`src/rtl/ps2_keycode_rx.sv`:
```
// PS/2 keyboard receiver: line filtering, 11-bit frame checking, E0/F0 prefix folding,
// and a first-word-fall-through event FIFO with saturating error counters.
module ps2_keycode_rx #(
  parameter int CLK_FREQ        = 36_000_000,
  parameter int DEBOUNCE_CYCLES = 8,
  parameter int TIMEOUT_US      = 2000,
  parameter int FIFO_DEPTH      = 8,
  parameter int ERR_CNT_WIDTH   = 8
) (
  input  logic                         clk,
  input  logic                         rst,
  input  logic                         ps2_clk,
  input  logic                         ps2_data,
  output logic                         evt_valid,
  input  logic                         evt_ready,
  output logic [7:0]                   evt_code,
  output logic                         evt_ext,
  output logic                         evt_brk,
  output logic [7:0]                   raw_code,
  output logic                         raw_new,
  output logic [ERR_CNT_WIDTH-1:0]     parity_err_cnt,
  output logic [ERR_CNT_WIDTH-1:0]     frame_err_cnt,
  output logic                         overflow,
  output logic [$clog2(FIFO_DEPTH):0]  fifo_level,
  input  logic                         clr_err
);

  localparam int TIMEOUT_CYCLES = CLK_FREQ / 1_000_000 * TIMEOUT_US;
  localparam int TO_W = $clog2(TIMEOUT_CYCLES + 1);
  localparam int DB_W = $clog2(DEBOUNCE_CYCLES + 1);
  localparam int AW   = $clog2(FIFO_DEPTH);

  function automatic logic [ERR_CNT_WIDTH-1:0] sat_inc(input logic [ERR_CNT_WIDTH-1:0] c);
    return (&c) ? c : c + 1'b1;
  endfunction

  // index 0 = ps2_clk, index 1 = ps2_data
  logic [1:0]      pin_s0, pin_s1, filt;
  logic [DB_W-1:0] db_cnt [2];
  logic            clk_prev;
  logic            fall;

  logic [3:0]      bit_cnt;
  logic [7:0]      shreg;
  logic            par;
  logic [TO_W-1:0] to_cnt;
  logic            ext_pend, brk_pend;
  logic            push_vld;
  logic [9:0]      push_data;

  logic start_err, stop_chk, par_bad, stop_bad, good, timeout, fe_inc, pe_inc;

  // Stage: synchroniser and debounce
  always_ff @(posedge clk or negedge rst) begin
    if (!rst) begin
      pin_s0    <= '1;
      pin_s1    <= '1;
      filt      <= '1;
      db_cnt[0] <= '0;
      db_cnt[1] <= '0;
      clk_prev  <= 1'b1;
    end else begin
      pin_s0   <= {ps2_data, ps2_clk};
      pin_s1   <= pin_s0;
      clk_prev <= filt[0];
      for (int i = 0; i < 2; i++) begin
        if (pin_s1[i] != filt[i]) begin
          if (db_cnt[i] == DB_W'(DEBOUNCE_CYCLES - 1)) begin
            filt[i]   <= pin_s1[i];
            db_cnt[i] <= '0;
          end else begin
            db_cnt[i] <= db_cnt[i] + 1'b1;
          end
        end else begin
          db_cnt[i] <= '0;
        end
      end
    end
  end

  always_comb begin
    fall      = clk_prev & ~filt[0];
    start_err = fall && (bit_cnt == 4'd0) && filt[1];
    stop_chk  = fall && (bit_cnt == 4'd10);
    par_bad   = stop_chk && !par;
    stop_bad  = stop_chk && par && !filt[1];
    good      = stop_chk && par && filt[1];
    timeout   = !fall && (bit_cnt != 4'd0) && (to_cnt == TO_W'(TIMEOUT_CYCLES - 1));
    fe_inc    = start_err | stop_bad | timeout;
    pe_inc    = par_bad;
  end

  // Stage: frame reception and prefix decode (results visible in D+1)
  always_ff @(posedge clk or negedge rst) begin
    if (!rst) begin
      bit_cnt        <= '0;
      shreg          <= '0;
      par            <= 1'b0;
      to_cnt         <= '0;
      raw_code       <= '0;
      raw_new        <= 1'b0;
      ext_pend       <= 1'b0;
      brk_pend       <= 1'b0;
      push_vld       <= 1'b0;
      push_data      <= '0;
      parity_err_cnt <= '0;
      frame_err_cnt  <= '0;
    end else begin
      raw_new  <= 1'b0;
      push_vld <= 1'b0;

      if (fall) begin
        to_cnt <= '0;
        if (bit_cnt == 4'd0) begin
          par <= 1'b0;
          if (!filt[1]) bit_cnt <= 4'd1;
        end else if (bit_cnt == 4'd10) begin
          bit_cnt <= 4'd0;
        end else begin
          bit_cnt <= bit_cnt + 4'd1;
          par     <= par ^ filt[1];
          if (bit_cnt <= 4'd8) shreg <= {filt[1], shreg[7:1]};
        end
      end else if (bit_cnt != 4'd0) begin
        if (timeout) begin
          bit_cnt <= 4'd0;
          to_cnt  <= '0;
        end else begin
          to_cnt <= to_cnt + 1'b1;
        end
      end else begin
        to_cnt <= '0;
      end

      if (good) begin
        raw_new  <= 1'b1;
        raw_code <= shreg;
        if (shreg == 8'hE0) begin
          ext_pend <= 1'b1;
        end else if (shreg == 8'hF0) begin
          brk_pend <= 1'b1;
        end else begin
          push_vld  <= 1'b1;
          push_data <= {ext_pend, brk_pend, shreg};
          ext_pend  <= 1'b0;
          brk_pend  <= 1'b0;
        end
      end

      if (fe_inc | pe_inc) begin
        ext_pend <= 1'b0;
        brk_pend <= 1'b0;
      end

      if (clr_err)     parity_err_cnt <= '0;
      else if (pe_inc) parity_err_cnt <= sat_inc(parity_err_cnt);
      if (clr_err)     frame_err_cnt  <= '0;
      else if (fe_inc) frame_err_cnt  <= sat_inc(frame_err_cnt);
    end
  end

  logic [9:0] mem [FIFO_DEPTH];
  logic [AW:0] wr_ptr, rd_ptr;
  logic [9:0]  head;
  logic        full, pop, push_ok;

  always_comb begin
    fifo_level = wr_ptr - rd_ptr;
    full       = (fifo_level == (AW+1)'(FIFO_DEPTH));
    evt_valid  = (fifo_level != '0);
    pop        = evt_valid & evt_ready;
    push_ok    = push_vld & (~full | pop);
    head       = mem[rd_ptr[AW-1:0]];
    evt_code   = evt_valid ? head[7:0] : 8'h00;
    evt_brk    = evt_valid & head[8];
    evt_ext    = evt_valid & head[9];
  end

  // Stage: event FIFO (write at end of D+1)
  always_ff @(posedge clk or negedge rst) begin
    if (!rst) begin
      wr_ptr   <= '0;
      rd_ptr   <= '0;
      overflow <= 1'b0;
    end else begin
      if (push_ok) wr_ptr <= wr_ptr + 1'b1;
      if (pop)     rd_ptr <= rd_ptr + 1'b1;
      if (clr_err)                         overflow <= 1'b0;
      else if (push_vld && full && !pop)   overflow <= 1'b1;
    end
  end

  always_ff @(posedge clk) begin
    if (push_ok) mem[wr_ptr[AW-1:0]] <= push_data;
  end

endmodule

```
`config.mk`:
```
export PLATFORM = ihp-sg13g2
export DESIGN_NAME = ps2_keycode_rx
export DESIGN_NICKNAME = d
export VERILOG_FILES = /design/src/rtl/ps2_keycode_rx.sv
export SDC_FILE = /design/constraint.sdc
export NUM_CORES = 1
export LEC_CHECK = 0
export BUFFER_PORTS_ARGS = -buffer_cell sg13g2_buf_2
export CORE_ASPECT_RATIO = 1.25
export CORE_UTILIZATION = 35
export DETAILED_ROUTE_END_ITERATION = 16
export SLEW_MARGIN = 30
export SYNTH_ARGS = -nofsm -noshare
export SYNTH_HDL_FRONTEND = slang
export SYNTH_SLANG_ARGS = --single-unit
```
`constraint.sdc`:
```
create_clock -name clk -period 2.5 [get_ports clk]
set_input_delay 0.125 -clock clk [delete_from_list [all_inputs] [get_ports clk]]
set_output_delay 0.125 -clock clk [all_outputs]
set_load 0.01 [all_outputs]
```
==> results.txt, run 1 <==
Most common cell on crit path: buf_1
Tightest Pin Transition: 0.404 ns
Max-fanout violation count: 1
Final non-filler cell total: 868
Worst relative slew slack: 83.9%
Number of port buffers: 46
Power Dens Cells: 452 mW/mm²
CTS tree: built
NetSw: 1430 µW
Slowest Stage Delay on Critical Path: 0.41 ns
Nets: 864
First-pass GRT wire length: 35600 µm
Core Region: 0.0415 mm²
Worst path required time: 2.38 ns
Clock Skews: 0.00621 ns
Clock slew seen by the registers of the worst setup and hold paths: 0.03 ns
Max Cap Viol: 0
Fmax: 473 MHz
CP bufs+invs: 3
Average wire per standard cell: 25.6 µm
Failing checks: max-fanout violations
Share of layout cells above drive strength 1: 11.8%
LEAKAGE: 1.62 µW
Vias in the first global route: 5527
Gate Count Post-Synth: 675
Post-Route WL: 22200 µm
Period minus WS final: 2.11 ns
Tcrit/Tclk final: 84.6%
Remaining routing DRC violations: 0
Pwr Total: 7780 µW
Comb power frac: 12.6%
Largest net degree at the start of global routing: 17
Tapcells: 0
Area Overhead vs Synth: 16.7%
Syn avg cell area: 21.8 µm²
Via total after detailed routing: 5029
Diode count: 0
Post-synth cell types: 34
TritonRoute pass-1 iters: 4
Placed insts: 803
Num rows: 60
Synth Register Bits: 172
CP arrival: 1.99 ns
Postcts setup bufs: 0
CTS max path bufs: 3
Die Y: 264 µm
Clk sinks: 172
Prevailing post-synth register cell: dfrbpq_1
RSZ-0062 raised after global routing: no
Overall Global Routing Usage: 5.32%
Setup violators final: 0
WHS: 0.0445 ns
Die width: 219 µm
Antenna violations before repair: 0
Vias per inst: 5.79
Slowest CP cell: buf_1
Top delay family on crit path: buffers and inverters
Pre-CTS setup slack: 0.729 ns
Routability congestion estimate: 0.508
Grt ovf: 0
Synthesis Warnings: 1
Skew-Pair Late Insertion Delay: 0.37 ns
Sequential-to-total area share from yosys stat: 57.2%
Power Internal: 6350 µW
Clock share of power: 36.0%
Cts repair resizes: 0
Min-delay worst type: primary input to async pin
Metal3 WL: 10300 µm
Initial core utilization: 35.5%
Full die area: 0.0578 mm²
Slew Limit Fails: 0
Antenna-violating nets left: 0
Root buf cell: buf_8
Flop pwr share: 51.3%
CP max FO: 8
Switch share: 18.3%
VDD IR max: 0.00827 V
Hold Buf Count CTS: 4
Routed length on Metal4: 104 µm
Critical path cell sequence: buf_1 -> buf_1 -> mux4_1 -> nor2b_1 -> a21oi_1 -> nor2_1 -> buf_2
Crit path kind: flop to output pin
Wl on Metal2: 11800 µm
Worst setup EP type: output pin
Setup ws final: 0.386 ns
Startpoint types: flop
Status: finished with violations
Post-Syn Area: 0.0147 mm²
CTS HTree Levels: 5
Fin. Hold Viols: 0
Detail Placement HPWL: 16200 µm
# IOs: 47
Post-route setup TNS: 0 ns
Cts bufs inserted: 49
Iter 0 DRT Violations: 123
cells by family after synthesis:
logic type	after synthesis	share of synthesized area [%]
other	1	0.0492
XOR/XNOR	42	4.14
AO/OA/AOI/OAI	67	4.32
AND/OR/NAND/NOR	192	11.5
buffers and inverters	76	4.70
flip-flops	172	57.2
multiplexers	125	18.1
sequential cells by signal, indices dropped and copies added, names as in the netlist, 8 cells and up:
signal and count:
to_cnt 17, frame_err_cnt 8, mem 80, db_cnt 8, raw_code 8, shreg 8, push_data 10, parity_err_cnt 8
power by group through the flow:
| stage | logic [µW] | clock network (µW) | registers [µW] |
|---|---|---|---|
| 2_1_floorplan | 893 | 0 | 3980 |
| 3_3_place_gp | 983 | 0 | 4020 |
| 6_report | 983 | 2800 | 3990 |
| 5_1_grt | 1070 | 2990 | 4000 |
| 4_1_cts | 996 | 2840 | 3990 |
| 3_5_place_dp | 991 | 0 | 4020 |
final timing paths:
check | from | slack, ns | end | cells after the start
hold / removal | rst | 0.04 | frame_err_cnt[3]$_DFFE_PN0P_ | 1
max in group asynchronous | rst | 1.70 | push_data[8]$_DFFE_PN0P_ | 4
hold reg to reg | pin_s0[0]$_DFF_PN1_ | 0.19 | pin_s1[0]$_DFF_PN1_ | 0
setup / recovery | rd_ptr[0]$_DFFE_PN0P_ | 0.39 | evt_code[4] | 7
min in group clk | pin_s0[0]$_DFF_PN1_ | 0.19 | pin_s1[0]$_DFF_PN1_ | 0
setup reg to reg | rd_ptr[0]$_DFFE_PN0P_ | 0.74 | mem[5][0]$_DFFE_PP_ | 7
layer usage:
layer / vias up / share of wire, % / GRT usage (%)
Metal1: 2776 / - / -
Metal2: 2239 / 53 / 12.8
Metal3: 14 / 46 / 8.84
Metal4: 0 / 0.47 / 0.0383
Metal5: - / 0 / 0
cell usage in the layout (no fill, tap or decap):
cell type / count
nand2_2: 1
nand2b_1: 14
xnor2_1: 18
tiehi: 80
xor2_1: 24
buf_2: 46
nand3b_1: 5
and3_1: 1
mux2_1: 105
and4_1: 3
nor3_2: 1
nand2_1: 37
dlygate4sd3_1: 4
inv_4: 1
a21o_1: 6
nand4_1: 12
or2_1: 3
nor3_1: 5
nor4_1: 4
or3_1: 1
dfrbpq_1: 172
nand3_1: 18
buf_16: 16
mux4_1: 20
nor2b_1: 20
a21oi_1: 34
nor2_1: 58
and2_1: 5
o21ai_1: 23
inv_1: 36
buf_1: 54
a22oi_1: 4
nor4_2: 4
buf_8: 33
per-stage QoR:
stage	util, %	cell area (µm²)
finish	41.5	17200
CTS	41.5	17200
global route	41.5	17200
global placement	37.5	15600
floorplan	-	15300
detailed placement	37.5	15600
area by class of cell:
cell class | count | area (µm²)
fill | 2427 | 24300
sequential | 172 | 8430
multi-input combinational | 426 | 5610
clock buffer | 49 | 1500
timing repair buffer | 104 | 875
tie | 80 | 581
inverter | 25 | 142
clock inverter | 12 | 65.3
cell usage after synthesis (3+ instances only):
master	number	area, µm²
mux4_1	20	762
inv_1	24	131
buf_4	9	131
buf_1	22	160
nand4_1	12	131
and2_1	5	45.4
nor2b_1	20	181
o21ai_1	23	209
a21oi_1	34	308
buf_2	16	145
a22oi_1	4	43.4
dfrbpq_1	172	8430
nor4_2	4	87.1
nand2b_1	14	127
nor3_1	5	45.4
nor4_1	4	43.5
buf_8	3	70.8
xor2_1	24	348
nand3b_1	5	63.5
nor2_1	58	421
or2_1	3	27.2
nand3_1	18	163
a21o_1	6	76.2
and4_1	3	43.5
nand2_1	37	269
mux2_1	105	1910
xnor2_1	18	261
Power figures use the tool's default switching activity.
==> run 2, diff against run 1 <==
==> constraint.sdc (replaced) <==
create_clock -name clk -period 2.2 [get_ports clk]
set_input_delay 0.11 -clock clk [delete_from_list [all_inputs] [get_ports clk]]
set_output_delay 0.11 -clock clk [all_outputs]
set_load 0.01 [all_outputs]
==> run 2 against run 1 <==
Compared with the run above: the flow still finishes with violations (max-fanout violations); combinational power up 15%; sequential share of layout area down 0.20 points; hold slack better by 0.15 ns; critical path depth unchanged; non-clock buffer count up 8; critical path type unchanged; critical endpoint is now evt_code[6]; largest power group unchanged.
==> results.txt, run 2 (same netlist as run 1, synthesis figures left out) <==
Status: finished with violations
Failing checks: max-fanout violations
Grt ovf: 0 (unchanged)
Worst r2r path cells: 6 (-1)
Placed insts: 810 (+0.87%)
Num rows: 60 (unchanged)
Share of layout cells above drive strength 1: 11.9% (+0.12 points)
# IOs: 47 (unchanged)
Core Region: 0.0415 mm² (unchanged)
Tapcells: 0 (unchanged)
Setup violators final: 0 (unchanged)
Overall Global Routing Usage: 5.31% (-0.0067 points)
CTS tree: built
Worst relative slew slack: 84.2% (+0.25 points)
Detail Placement HPWL: 16500 µm (+1.7%)
Number of flip-flops in the largest register: 80 (unchanged)
TritonRoute pass-1 iters: 4 (unchanged)
Wl on Metal2: 12500 µm (+6.4%)
Initial core utilization: 35.5% (unchanged)
WHS Path Cells: 0
Die Y: 264 µm (unchanged)
Largest net degree at the start of global routing: 17 (unchanged)
Clk sinks: 172 (unchanged)
CTS HTree Levels: 5 (unchanged)
Period minus WS final: 2.01 ns
Die width: 219 µm (unchanged)
Min-Delay Endpoint: pin_s1[0]$_DFF_PN1_
Min-delay worst type: flop to flop
Fin. Hold Viols: 0 (unchanged)
Via total after detailed routing: 5100 (+1.4%)
Routability congestion estimate: 0.511 (+0.65%)
Clock slew seen by the registers of the worst setup and hold paths: 0.03 ns (about the same)
VDD IR max: 0.00767 V (-7.3%)
CP arrival: 1.90 ns (-0.09 ns)
Max-fanout violation count: 1 (unchanged)
Post-route setup TNS: 0 ns (unchanged)
Skew-Pair Late Insertion Delay: 0.37 ns (about the same)
Max Cap Viol: 0 (unchanged)
Worst setup EP type: output pin
Iter 0 DRT Violations: 136 (+11%)
Average wire per standard cell: 25.6 µm (+0.34%)
Top layer in use: Metal5
Most frequent cells in the layout: dfrbpq_1, mux2_1, tiehi
Antenna-violating nets left: 0 (unchanged)
Root buf cell: buf_8
Final non-filler cell total: 876 (+0.92%)
Commonest non-fill, non-tap cell in the layout: dfrbpq_1
Diode count: 0 (unchanged)
Nets: 872 (+0.93%)
Vias per inst: 5.82 (+0.49%)
Power Dens Cells: 512 mW/mm² (+13%)
R2r startpoint: rd_ptr[2]$_DFFE_PN0P_
Fmax: 497 MHz
Clock Skews: 0.0162 ns (+0.0100 ns)
Cts bufs inserted: 49 (unchanged)
Routed length on Metal4: 170 µm (+63%)
Vias in the first global route: 5397 (-2.4%)
Worst r2r dst: mem[5][6]$_DFFE_PP_
First-pass GRT wire length: 35600 µm (+0.12%)
CTS max path bufs: 3 (unchanged)
Crit path kind: flop to output pin
Post-Route WL: 22500 µm (+1.3%)
Startpoint types: flop
Remaining routing DRC violations: 0 (unchanged)
Metal3 WL: 9750 µm (-5.2%)
Number of port buffers: 46 (unchanged)
Area Overhead vs Synth: 17.2%
Worst Min Path Start: pin_s0[0]$_DFF_PN1_
CP max FO: 8 (unchanged)
Tcrit/Tclk final: 91.5%
Antenna violations before repair: 0 (unchanged)
Worst path required time: 2.09 ns (-0.29 ns)
Flop-to-flop setup slack: 0.55 ns (-0.19 ns)
LEAKAGE: 1.61 µW (-0.50%)
RSZ-0062 raised after global routing: no
Slew Limit Fails: 0 (unchanged)
Tightest Pin Transition: 0.397 ns (-0.00617 ns)
Full die area: 0.0578 mm² (unchanged)
==> run 2: worst max path at each step <==
stage                     slack [ns]                             to                    from
final                           0.19                    evt_code[6]   rd_ptr[0]$_DFFE_PN0P_
after CTS                       0.10                    evt_code[0]   rd_ptr[0]$_DFFE_PN0P_
after global routing            0.03                    evt_code[6]   rd_ptr[0]$_DFFE_PN0P_
after detailed placement        0.52                    evt_code[0]   rd_ptr[0]$_DFFE_PN0P_
after global placement          0.54                    evt_code[0]   rd_ptr[0]$_DFFE_PN0P_
after floorplan                 0.93  parity_err_cnt[6]$_DFFE_PN0P_  bit_cnt[0]$_DFFE_PN0P_
==> run 2: cell type report <==
| type | instances | area (µm²) |
|---|---|---|
| fill | 2448 | 24200 |
| clock inverter | 12 | 65.3 |
| timing repair buffer | 112 | 945 |
| inverter | 25 | 142 |
| clock buffer | 49 | 1500 |
| sequential | 172 | 8430 |
| tie | 80 | 581 |
| multi-input combinational | 426 | 5610 |
==> run 2: report_power, final <==
part | internal, µW | switching [µW]
registers | 4430 | 105
logic | 622 | 505
clock network | 2170 | 1010
==> run 2: critical path, cell delays in order, from the launching register on <==
cell and delay [ns]:
dfrbpq_1 0.22, buf_1 0.29, buf_1 0.40, mux4_1 0.32, nor2b_1 0.08, a21oi_1 0.08
nor2_1 0.04, buf_2 0.09
==> run 2: through the flow <==
step                      util, %  worst slack, ns  hold slack [ns]  area (µm²)  power, µW
final                        41.7            0.187            0.193       17300       8840
after detailed placement     37.7            0.520            0.187       15600       5700
after floorplan                 -            0.929            0.161       15300       5530
after global routing         41.7           0.0345            0.192       17300       9130
after global placement       37.7            0.535            0.185       15600       5690
after CTS                    41.6            0.100            0.185       17300       8900
==> run 2: timing repair <==
action,4_1_cts,5_1_grt
hold endpoints to repair,13,0
gates resized for setup,0,1
setup endpoints to repair,0,1
setup buffers,0,0
hold buffers,5,0
==> run 2: per-layer routing <==
layer | track usage, % | vias up
Metal1 | - | 2789
Metal2 | 13.6 | 2283
Metal3 | 8.24 | 26
Metal4 | 0 | 2
Metal5 | 0 | -
==> run 3, diff against run 2 <==
--- a/config.mk
+++ b/config.mk
@@ -5,10 +5,11 @@
 export SDC_FILE = /design/constraint.sdc
 export NUM_CORES = 1
 export LEC_CHECK = 0
-export BUFFER_PORTS_ARGS = -buffer_cell sg13g2_buf_2
+export BUFFER_PORTS_ARGS = -buffer_cell sg13g2_buf_4
 export CORE_ASPECT_RATIO = 1.25
 export CORE_UTILIZATION = 35
 export DETAILED_ROUTE_END_ITERATION = 16
+export SETUP_SLACK_MARGIN = 0.5
 export SLEW_MARGIN = 30
 export SYNTH_ARGS = -nofsm -noshare
 export SYNTH_HDL_FRONTEND = slang
==> run 3 against run 2 <==
Compared with the run above: the flow still finishes with violations (max-fanout violations); routed wire length down 2.6%; worst setup slack better by 0.47 ns; count of clock-buffer cells in the layout unchanged; fmax up 30%; critical path depth down 1; sequential power about the same; clock power about the same; cell area up 2.2%; register-to-register slack better by 0.15 ns; largest power group unchanged; highest routed layer is now Metal4.
==> results.txt, run 3 (same netlist as run 1, synthesis figures left out) <==
Status: finished with violations
Failing checks: max-fanout violations
Worst r2r path cells: 7 (+1)
Post-Route WL: 21900 µm (-2.6%)
Remaining routing DRC violations: 0 (unchanged)
Clock slew seen by the registers of the worst setup and hold paths: 0.03 ns (about the same)
Slew Limit Fails: 0 (unchanged)
Slowest CP cell: dfrbpq_1
TritonRoute pass-1 iters: 4 (unchanged)
Setup ws final: 0.654 ns (+0.467 ns)
Setup violators final: 0 (unchanged)
Worst path depth: 6 (-1)
Number of flip-flops in the largest register: 80 (unchanged)
Cts bufs inserted: 49 (unchanged)
Via total after detailed routing: 5147 (+0.92%)
CP bufs+invs: 3 (unchanged)
Tapcells: 0 (unchanged)
Fin. Hold Viols: 0 (unchanged)
First-pass GRT wire length: 35500 µm (-0.36%)
Grt Metal4 use: 0% (unchanged)
Root buf cell: buf_8
# fillers: 2432 (-0.65%)
Area Overhead vs Synth: 19.8%
Antenna violations before repair: 0 (unchanged)
Routability congestion estimate: 0.505 (-1.3%)
Antenna-violating nets left: 0 (unchanged)
Vias in the first global route: 5629 (+4.3%)
# IOs: 47 (unchanged)
VDD IR max: 0.0182 V (+140%)
Average wire per standard cell: 24.9 µm (-3.0%)
Most frequent cells in the layout: dfrbpq_1, mux2_1, tiehi
Max Cap Viol: 0 (unchanged)
Tightest Pin Transition: 0.377 ns (-0.0207 ns)
FF+latch area: 0.00843 mm² (about the same)
Grt ovf: 0 (unchanged)
Number of port buffers: 46 (unchanged)
Power Dens Cells: 506 mW/mm² (-1.1%)
Skew-Pair Late Insertion Delay: 0.37 ns (about the same)
Pre-CTS setup slack: 0.481 ns (-0.0392 ns)
Worst Setup EP: evt_valid
Num rows: 60 (unchanged)
Initial core utilization: 35.5% (unchanged)
Share of layout cells above drive strength 1: 14.3% (+2.5 points)
Min-delay worst type: primary input to async pin
Period minus WS final: 1.55 ns (-0.467 ns)
Largest net degree at the start of global routing: 17 (unchanged)
Die Y: 264 µm (unchanged)
Full die area: 0.0578 mm² (unchanged)
CTS max path bufs: 3 (unchanged)
Die width: 219 µm (unchanged)
Metal2 Resource Use GR: 12.7% (-0.94 points)
Commonest non-fill, non-tap cell in the layout: dfrbpq_1
Iter 0 DRT Violations: 166 (+22%)
Worst setup EP type: output pin
Core Region: 0.0415 mm² (unchanged)
Clk sinks: 172 (unchanged)
Footprint of the multi-input gates: 0.00563 mm² (+0.23%)
Final core occ: 42.6% (+0.92 points)
Crit path launch: rd_ptr[2]$_DFFE_PN0P_
Gr busiest metal: Metal2
Worst path required time: 2.09 ns (about the same)
GR Util Metal3: 8.65% (+0.41 points)
Diode count: 0 (unchanged)
Critical path cell sequence: xnor2_1 -> nand2_1 -> nor3_2 -> buf_1 -> inv_1 -> buf_4
Top delay family on crit path: simple AND/OR/NAND/NOR gates
Slowest Stage Delay on Critical Path: 0.25 ns (-0.15 ns)
Fmax: 647 MHz (+30%)
RSZ-0062 raised after global routing: no
Worst relative slew slack: 85.0% (+0.82 points)
Worst r2r dst: mem[1][5]$_DFFE_PP_
Nets: 875 (+0.34%)
CP max FO: 6 (-2)
Crit path kind: flop to output pin
CTS HTree Levels: 5 (unchanged)
Tcrit/Tclk final: 70.3% (-21 points)
Vias per inst: 5.86 (+0.58%)
Startpoint types: flop
Overall Global Routing Usage: 5.22% (-0.089 points)
Clock Skews: 0.00957 ns (-0.00668 ns)
Flop-to-flop setup slack: 0.70 ns (+0.15 ns)
CTS tree: built
CP arrival: 1.44 ns (-0.46 ns)
Max-fanout violation count: 1 (unchanged)
WHS: 0.147 ns (-0.0457 ns)
LEAKAGE: 1.60 µW (-0.77%)
R2r startpoint: rd_ptr[1]$_DFFE_PN0P_
Post-route setup TNS: 0 ns (unchanged)
Detail Placement HPWL: 15900 µm (-3.3%)
## run 3: routing by layer
| layer | vias up | part of all wire, % | routed length (µm) |
|---|---|---|---|
| Metal5 | - | 0 | 0 |
| Metal4 | 0 | 0.71 | 155 |
| Metal3 | 33 | 46 | 10100 |
| Metal2 | 2312 | 53 | 11700 |
| Metal1 | 2802 | - | - |
## run 3: worst min-delay path by stage
stage / from / endpoint / slack [ns] / cells past startpoint
floorplan: ps2_clk / pin_s0[0]$_DFF_PN1_ / 0.16 / 1
global placement: pin_s0[0]$_DFF_PN1_ / pin_s1[0]$_DFF_PN1_ / 0.19 / 0
detailed placement: pin_s0[0]$_DFF_PN1_ / pin_s1[0]$_DFF_PN1_ / 0.19 / 0
CTS: rst / frame_err_cnt[3]$_DFFE_PN0P_ / 0.13 / 2
global route: rst / frame_err_cnt[1]$_DFFE_PN0P_ / 0.15 / 2
finish: rst / frame_err_cnt[1]$_DFFE_PN0P_ / 0.15 / 2
## run 3: metrics by stage
step           cell area, µm²  std cells  power [µW]
4_1_cts                 17500        871        8960
3_5_place_dp            15900        804        5710
5_1_grt                 17700        879        9230
6_report                17700        879        8930
3_3_place_gp            15900        804        5710
2_1_floorplan           15300        754        5530
## run 3: where the power goes
| group | internal (µW) | switching (µW) | total, µW |
|---|---|---|---|
| clock network | 2170 | 1020 | 3200 |
| logic | 685 | 511 | 1200 |
| registers | 4430 | 113 | 4540 |
| total | 7290 | 1650 | 8930 |
## run 3: worst register-to-register path: stages, from the launching register on
cell and delay [ns]:
dfrbpq_2 0.24, nor2b_1 0.17, nand2b_1 0.15, nor3_2 0.07, buf_2 0.12, a21oi_1 0.28, buf_8 0.18, mux2_1 0.17
## run 3: cell type report
type                       count  share of cell area, %
multi-input combinational    426                   31.9
timing repair buffer         115                   7.43
clock buffer                  49                   8.52
inverter                      25                  0.801
sequential                   172                   47.7
tie                           80                   3.29
clock inverter                12                  0.370
## run 3: repair_timing
action	CTS	global route
pin swaps	1	1
setup buffers	2	8
hold endpoints to repair	10	0
hold buffers	4	0
setup endpoints to repair	30	77
gates resized for setup	11	12
